===== config.mk =====
export PLATFORM = asap7
export DESIGN_NAME = data_expand
export DESIGN_NICKNAME = d
export VERILOG_FILES = /design/src/rtl/data_compress_pkg.sv /design/src/rtl/lane_prefix_sum.sv /design/src/rtl/data_expand.sv
export SDC_FILE = /design/constraint.sdc
export NUM_CORES = 2
export LEC_CHECK = 0
export BUFFER_PORTS_ARGS = -buffer_cell BUFx2_ASAP7_75t_R
export CAP_MARGIN = 20
export CORE_MARGIN = 2
export CORE_UTILIZATION = 63
export CORNER = WC
export CTS_BUF_LIST = BUFx4_ASAP7_75t_R BUFx8_ASAP7_75t_R BUFx16f_ASAP7_75t_R
export DETAILED_ROUTE_END_ITERATION = 12
export PLACE_DENSITY = 0.95
export SLEW_MARGIN = 20
export SYNTH_ARGS = -nofsm -noshare
export SYNTH_HDL_FRONTEND = slang
export SYNTH_SLANG_ARGS = --single-unit

===== constraint.sdc =====
# times in ps, capacitances in fF
create_clock -name clk -period 2470 [get_ports clk]
set_input_delay 247 -clock clk [delete_from_list [all_inputs] [get_ports clk]]
set_output_delay 247 -clock clk [all_outputs]
set_load 10 [all_outputs]

===== src/rtl/data_compress_pkg.sv =====
// rtl/data_compress_pkg.sv - shared constants, width helpers and popcount for the lane compress/expand path
package data_compress_pkg;

    localparam int DEFAULT_DW = 32;
    localparam int DEFAULT_N  = 8;
    localparam int DEFAULT_CW = $clog2(DEFAULT_N) + 1;
    localparam int DEFAULT_BW = $clog2(2 * DEFAULT_N) + 1;

    // Lane count (0..N) and holding-buffer occupancy (0..2N) at the default lane count
    typedef logic [DEFAULT_CW-1:0] cnt_t;
    typedef logic [DEFAULT_BW-1:0] occ_t;

    // Width needed to hold a lane count 0..n
    function automatic int cnt_width(input int n);
        return $clog2(n) + 1;
    endfunction

    // Width needed to hold a buffer occupancy 0..2n
    function automatic int occ_width(input int n);
        return $clog2(2 * n) + 1;
    endfunction

    // Number of set bits in a default-width lane mask
    function automatic cnt_t popcount(input logic [DEFAULT_N-1:0] v);
        cnt_t s;
        s = '0;
        for (int i = 0; i < DEFAULT_N; i++) begin
            s = s + cnt_t'(v[i]);
        end
        return s;
    endfunction

endpackage


===== src/rtl/lane_prefix_sum.sv =====
// rtl/lane_prefix_sum.sv - exclusive prefix count of a lane mask plus its total population
module lane_prefix_sum #(
    parameter int N  = 8,
    parameter int CW = $clog2(N) + 1
) (
    input  logic [N-1:0]         mask,
    output logic [N-1:0][CW-1:0] idx,
    output logic [CW-1:0]        total
);

    logic [CW-1:0] acc;

    // idx[k] counts set mask bits strictly below lane k; total is the full count
    always_comb begin
        acc = '0;
        idx = '0;
        for (int k = 0; k < N; k++) begin
            idx[k] = acc;
            acc    = acc + CW'(mask[k]);
        end
        total = acc;
    end

endmodule


===== src/rtl/data_expand.sv =====
// rtl/data_expand.sv - scatter densely packed lanes onto the positions selected by a per-beat mask
import data_compress_pkg::*;

module data_expand #(
    parameter int DW = DEFAULT_DW,
    parameter int N  = DEFAULT_N,
    parameter int CW = cnt_width(N),
    parameter int BW = occ_width(N)
) (
    input  logic                 clk,
    input  logic                 rst,
    input  logic [N-1:0][DW-1:0] i_data,
    input  logic [CW-1:0]        i_cnt,
    input  logic                 i_valid,
    output logic                 i_ready,
    input  logic [N-1:0]         m_mask,
    input  logic                 m_valid,
    output logic                 m_ready,
    output logic [N-1:0][DW-1:0] o_data,
    output logic [N-1:0]         o_lane_valid,
    output logic                 o_valid,
    input  logic                 o_ready
);

    localparam int DEPTH = 2 * N;
    localparam int LW    = $clog2(N);

    // Holding buffer: lane 0 is always the oldest unconsumed lane
    logic [DW-1:0]         hold_buf [DEPTH];
    logic [DW-1:0]         buf_next [DEPTH];
    logic [BW-1:0]         cnt;
    logic [BW-1:0]         cnt_next;

    logic [N-1:0][CW-1:0]  idx;
    logic [CW-1:0]         pop;
    logic [BW-1:0]         pop_used;
    logic [BW-1:0]         in_add;
    logic [BW-1:0]         base;
    logic [BW-1:0]         src;
    logic [BW-1:0]         dst;
    logic [BW-1:0]         off;
    logic                  fire_i;
    logic                  fire_m;
    logic [N-1:0][DW-1:0]  expand;

    lane_prefix_sum #(
        .N  (N),
        .CW (CW)
    ) u_prefix (
        .mask  (m_mask),
        .idx   (idx),
        .total (pop)
    );

    // Handshakes look only at registered occupancy, so a mask can never use lanes arriving this cycle
    always_comb begin
        i_ready = ~rst & (cnt <= BW'(N));
        m_ready = ~rst & m_valid & (cnt >= BW'(pop)) & (~o_valid | o_ready);
        fire_i  = i_valid & i_ready;
        fire_m  = m_ready;
    end

    // Scatter the oldest pop buffered lanes onto the set mask positions
    always_comb begin
        expand = '0;
        for (int k = 0; k < N; k++) begin
            if (m_mask[k]) begin
                expand[k] = hold_buf[idx[k]];
            end
        end
    end

    // Next buffer: drop consumed lanes from the front, then append new lanes behind the survivors
    always_comb begin
        pop_used = fire_m ? BW'(pop) : '0;
        in_add   = fire_i ? BW'(i_cnt) : '0;
        base     = cnt - pop_used;
        cnt_next = base + in_add;
        src      = '0;
        dst      = '0;
        off      = '0;
        for (int j = 0; j < DEPTH; j++) begin
            buf_next[j] = hold_buf[j];
        end
        for (int j = 0; j < DEPTH; j++) begin
            src = BW'(j) + pop_used;
            if (fire_m && (src < BW'(DEPTH))) begin
                buf_next[j] = hold_buf[src[BW-2:0]];
            end
        end
        for (int j = 0; j < DEPTH; j++) begin
            dst = BW'(j);
            off = dst - base;
            if (fire_i && (dst >= base) && (off < in_add)) begin
                buf_next[j] = i_data[off[LW-1:0]];
            end
        end
    end

    // Occupancy register; reset discards any residual lanes
    always_ff @(posedge clk) begin
        if (rst) begin
            cnt <= '0;
        end else begin
            cnt <= cnt_next;
        end
    end

    // Buffer contents need no reset because occupancy alone defines which lanes are live
    always_ff @(posedge clk) begin
        for (int j = 0; j < DEPTH; j++) begin
            hold_buf[j] <= buf_next[j];
        end
    end

    // Output beat register: load on mask fire, clear valid when taken, hold while stalled
    always_ff @(posedge clk) begin
        if (rst) begin
            o_data       <= '0;
            o_lane_valid <= '0;
            o_valid      <= 1'b0;
        end else if (fire_m) begin
            o_data       <= expand;
            o_lane_valid <= m_mask;
            o_valid      <= 1'b1;
        end else if (o_valid && o_ready) begin
            o_valid      <= 1'b0;
        end
    end

endmodule


==> flow_results.xml <==
<?xml version="1.0" encoding="UTF-8"?>
<metrics>
  <group name="synth">
    <metric name="synth_async_sr_flop_share" unit="%">0</metric>
    <metric name="post_synth_most_frequent_cells" unit="">1710 x OA211x2, 1684 x AO21x1, 1673 x BUFx2, 867 x OA21x2, 782 x DFFHQNx1</metric>
    <metric name="synth.ff_latch_count" unit="">782</metric>
    <metric name="post-synth-top-area-cell" unit="">DFFHQNx1</metric>
    <metric name="part_of_the_yosys_area_used_for_sequential_elements" unit="%">17.3</metric>
    <metric name="yosys_warnings" unit="">1</metric>
    <metric name="synth.cell_area" unit="mm²">0.00132</metric>
    <metric name="synthDominantCellAreaShare" unit="%">17.3</metric>
    <metric name="synth_area_leaders" unit="">DFFHQNx1 17%, OA211x2 15%, AO21x1 11%, BUFx2 9.2%, OA21x2 6.7%</metric>
    <metric name="most_frequent_cell_after_synthesis" unit="">OA211x2</metric>
    <metric name="synthDistinctLibCells" unit="">40</metric>
    <metric name="synth.avg_cell_area" unit="µm²">0.110</metric>
    <metric name="synth_fp_nets" unit="">12315</metric>
    <metric name="postSynthCellCount" unit="">12035</metric>
    <metric name="dominantRegCellSynth" unit="">DFFHQNx1</metric>
  </group>
  <group name="setup_path">
    <metric name="critical_path_required" unit="ps">2577</metric>
    <metric name="timing.critical_path.to_type" unit="">register</metric>
    <metric name="r2r_setup_slack" unit="ps">1115</metric>
    <metric name="timing.critical_path.slowest_stage_cell" unit="">FAx1</metric>
    <metric name="startpoint_type" unit="">input pin</metric>
    <metric name="crit_type" unit="">in -&gt; reg</metric>
    <metric name="cpPeakStageDelay" unit="ps">250</metric>
    <metric name="cp.arrival" unit="ps">2348</metric>
    <metric name="reg2reg_depth" unit="">16</metric>
    <metric name="critical_path_peak_fanout" unit="">43</metric>
    <metric name="cells_along_the_critical_path" unit="">BUFx2, FAx1, INVx1, NAND2x1, FAx1, BUFx2, AND2x2, AOI211x1, XNOR2x2, OA22x2, OAI21x1, AND2x2, MAJx2, FAx1, BUFx3, NAND2x1, AO221x1, OR3x1, OA21x2, XNOR2x2, OR2x2, NAND2x1, BUFx3, OAI21x1</metric>
  </group>
  <group name="place">
    <metric name="dpl.hpwl" unit="µm">39000</metric>
    <metric name="dpl_cell_area" unit="mm²">0.00128</metric>
    <metric name="gp_congestion" unit="">0.753</metric>
    <metric name="port_buffers" unit="">539</metric>
  </group>
  <group name="status">
    <metric name="violations" unit="">max-slew violations</metric>
    <metric name="outcome" unit="">finished, violations left</metric>
  </group>
  <group name="detailed_routing">
    <metric name="drtIter0Drc" unit="">8124</metric>
    <metric name="route.detailed.drc" unit="">0</metric>
    <metric name="drtAntennaViolNets" unit="">0</metric>
    <metric name="vias_per_cell" unit="">11.8</metric>
    <metric name="detailroute.via_count" unit="">137948</metric>
    <metric name="drt_pass1_iterations" unit="">9</metric>
    <metric name="route.detailed.wl_per_inst" unit="µm">4.61</metric>
    <metric name="totalWireLength" unit="µm">53900</metric>
  </group>
  <group name="job">
    <metric name="max_cap_viol" unit="">0</metric>
  </group>
  <group name="sta">
    <metric name="grt_setup_unrepaired" unit="">false</metric>
    <metric name="clock-skew-final" unit="ps">18.9</metric>
    <metric name="slew_viol_final" unit="">67</metric>
    <metric name="timing.setup.tns" unit="ps">0</metric>
    <metric name="max_slew_margin" unit="%">-7.67</metric>
    <metric name="final_hold_viol_count" unit="">0</metric>
    <metric name="period_needed" unit="ps">2241</metric>
    <metric name="timing.final.setup_violations" unit="">0</metric>
    <metric name="final.hold.worst_slack" unit="ps">104</metric>
    <metric name="fmax" unit="GHz">0.446</metric>
    <metric name="finalCritPeriodShare" unit="%">90.7</metric>
    <metric name="worst_pin_slew" unit="ps">345</metric>
  </group>
  <group name="clock_network">
    <metric name="cts_tree" unit="">built</metric>
    <metric name="cts_inserted_buffers" unit="">46</metric>
    <metric name="insertion_delay_of_the_later_clocked_pin_in_the_worst_skew_pair" unit="ps">133</metric>
    <metric name="cts-root-buf" unit="">BUFx16f</metric>
    <metric name="clkSlewWorstSetupHoldPaths" unit="ps">24</metric>
    <metric name="post_cts.resized_instances" unit="">0</metric>
    <metric name="numClockSinks" unit="">782</metric>
    <metric name="number_of_buffers_inserted_by_hold_repair_at_cts" unit="">0</metric>
    <metric name="cts_buffer_depth" unit="">3</metric>
    <metric name="cts.htree.levels" unit="">2</metric>
    <metric name="postCtsSetupBuffers" unit="">0</metric>
  </group>
  <group name="cells_and_area">
    <metric name="final_nets" unit="">11533</metric>
    <metric name="layout-drive-gt1-share" unit="%">42.2</metric>
    <metric name="final_area" unit="mm²">0.00131</metric>
    <metric name="fillers" unit="">8731</metric>
    <metric name="antennaDiodeCount" unit="">0</metric>
    <metric name="final_core_util" unit="%">63.3</metric>
    <metric name="syn_to_final_growth" unit="%">-0.638</metric>
  </group>
  <group name="floorplanning">
    <metric name="area_of_the_core" unit="mm²">0.00207</metric>
    <metric name="die_footprint" unit="mm²">0.00248</metric>
    <metric name="ios" unit="">540</metric>
    <metric name="floorplan.die.width" unit="µm">49.8</metric>
    <metric name="die_height" unit="µm">49.8</metric>
    <metric name="initial_utilization" unit="%">63.7</metric>
    <metric name="placementRows" unit="">168</metric>
  </group>
  <group name="power">
    <metric name="power.leakage" unit="µW">16.1</metric>
    <metric name="pwr_density_cell" unit="mW/mm²">3280</metric>
    <metric name="power.ir.vdd_worst" unit="mV">3.17</metric>
  </group>
  <group name="worst_hold_path">
    <metric name="hold-path-cell-count" unit="">2</metric>
    <metric name="worstHoldPathType" unit="">reg -&gt; reg</metric>
  </group>
  <group name="grt">
    <metric name="gr-total-overflow" unit="">0</metric>
    <metric name="grt_pass1_wl" unit="µm">72000</metric>
    <metric name="first_global_vias" unit="">107359</metric>
    <metric name="grt_max_degree" unit="">129</metric>
    <metric name="global_route.usage.total" unit="%">23.6</metric>
  </group>
</metrics>
[path summary, 6_finish.rpt]
kind,start,end
setup / recovery,m_mask[2],hold_buf[14][27]
hold / removal,hold_buf[15][26],hold_buf[15][26]
setup reg to reg,cnt[0],hold_buf[14][27]
hold reg to reg,hold_buf[15][26],hold_buf[15][26]
[registers in the layout, indices dropped and copies added (netlist names)]
register,count
o_data,256
o_valid,1
cnt,5
o_lane_valid,8
hold_buf,512
[layout by cell type (no fill, tap or decap), types with 12 or more instances in the layout]
cell type	n
AND3x1	450
BUFx5	53
AND4x1	51
AO221x1	377
BUFx3	61
BUFx4	12
BUFx16f	78
AO21x1	1679
OR2x2	197
AND2x2	773
AOI221x1	53
OAI22x1	14
OR5x1	17
OA211x2	1710
OAI21x1	386
AO22x1	83
NAND2x1	700
AOI21x1	307
INVx1	713
OR3x1	431
BUFx2	644
AO222x2	32
DFFHQNx1	782
OR4x1	78
AOI22x1	66
OA21x2	867
BUFx6f	47
AO32x1	24
NOR2x1	165
AO211x2	127
AOI211x1	132
OA22x2	50
XNOR2x2	29
[per-layer routing]
metal  up-vias  track usage [%]  wire, µm
M1       42498                -         -
M6          35             2.55      1690
M4        4899             23.9     16400
M5        1554             5.95      3520
M2       65643             46.6     11700
M3       23319             39.7     20700
M7           -           0.0354        27
[through the flow]
step                setup WS (ps)  power, µW  cells
global route                  255       4260  11709
global placement              269       3710  11568
finish                        229       4300  11709
detailed placement            239       3780  11574
CTS                           359       4030  11657
floorplan                     392       3280  12035
[power breakdown]
group          internal [µW]  switching [µW]
registers                536             240
clock network            130             122
logic                   1420            1840
total                   2090            2200
[critical path, delay by kind of cell]
kind / cells / cell delay (ps)
AO/OA/AOI/OAI: 6 / 330
buffers and inverters: 5 / 525
adder cells (fa/ha/maj): 4 / 593
XOR/XNOR: 2 / 130
AND/OR/NAND/NOR: 7 / 474
[kinds of logic (layout without fill, tap and decap cells)]
family / Yosys count / count (layout) / synth area share, %
fa+ha+maj: 12 / 12 / 0.158
simple gates: 2872 / 2872 / 19.3
compound gates: 5931 / 5931 / 51.2
buf+inv: 2406 / 1659 / 11.7
xor+xnor: 32 / 32 / 0.390
flops: 782 / 782 / 17.3
[area by class of cell]
class,count,area (µm²),share of cell area (%)
Clock inverter,14,3.18,0.242
Timing Repair Buffer,856,80.0,6.10
Clock buffer,69,18.9,1.44
Multi-Input combinational cell,8847,938,71.5
Tap cell,421,12.3,0.935
Sequential cell,782,228,17.4
Inverter,720,31.7,2.42
Note: power is estimated with default switching activity, not from simulation.
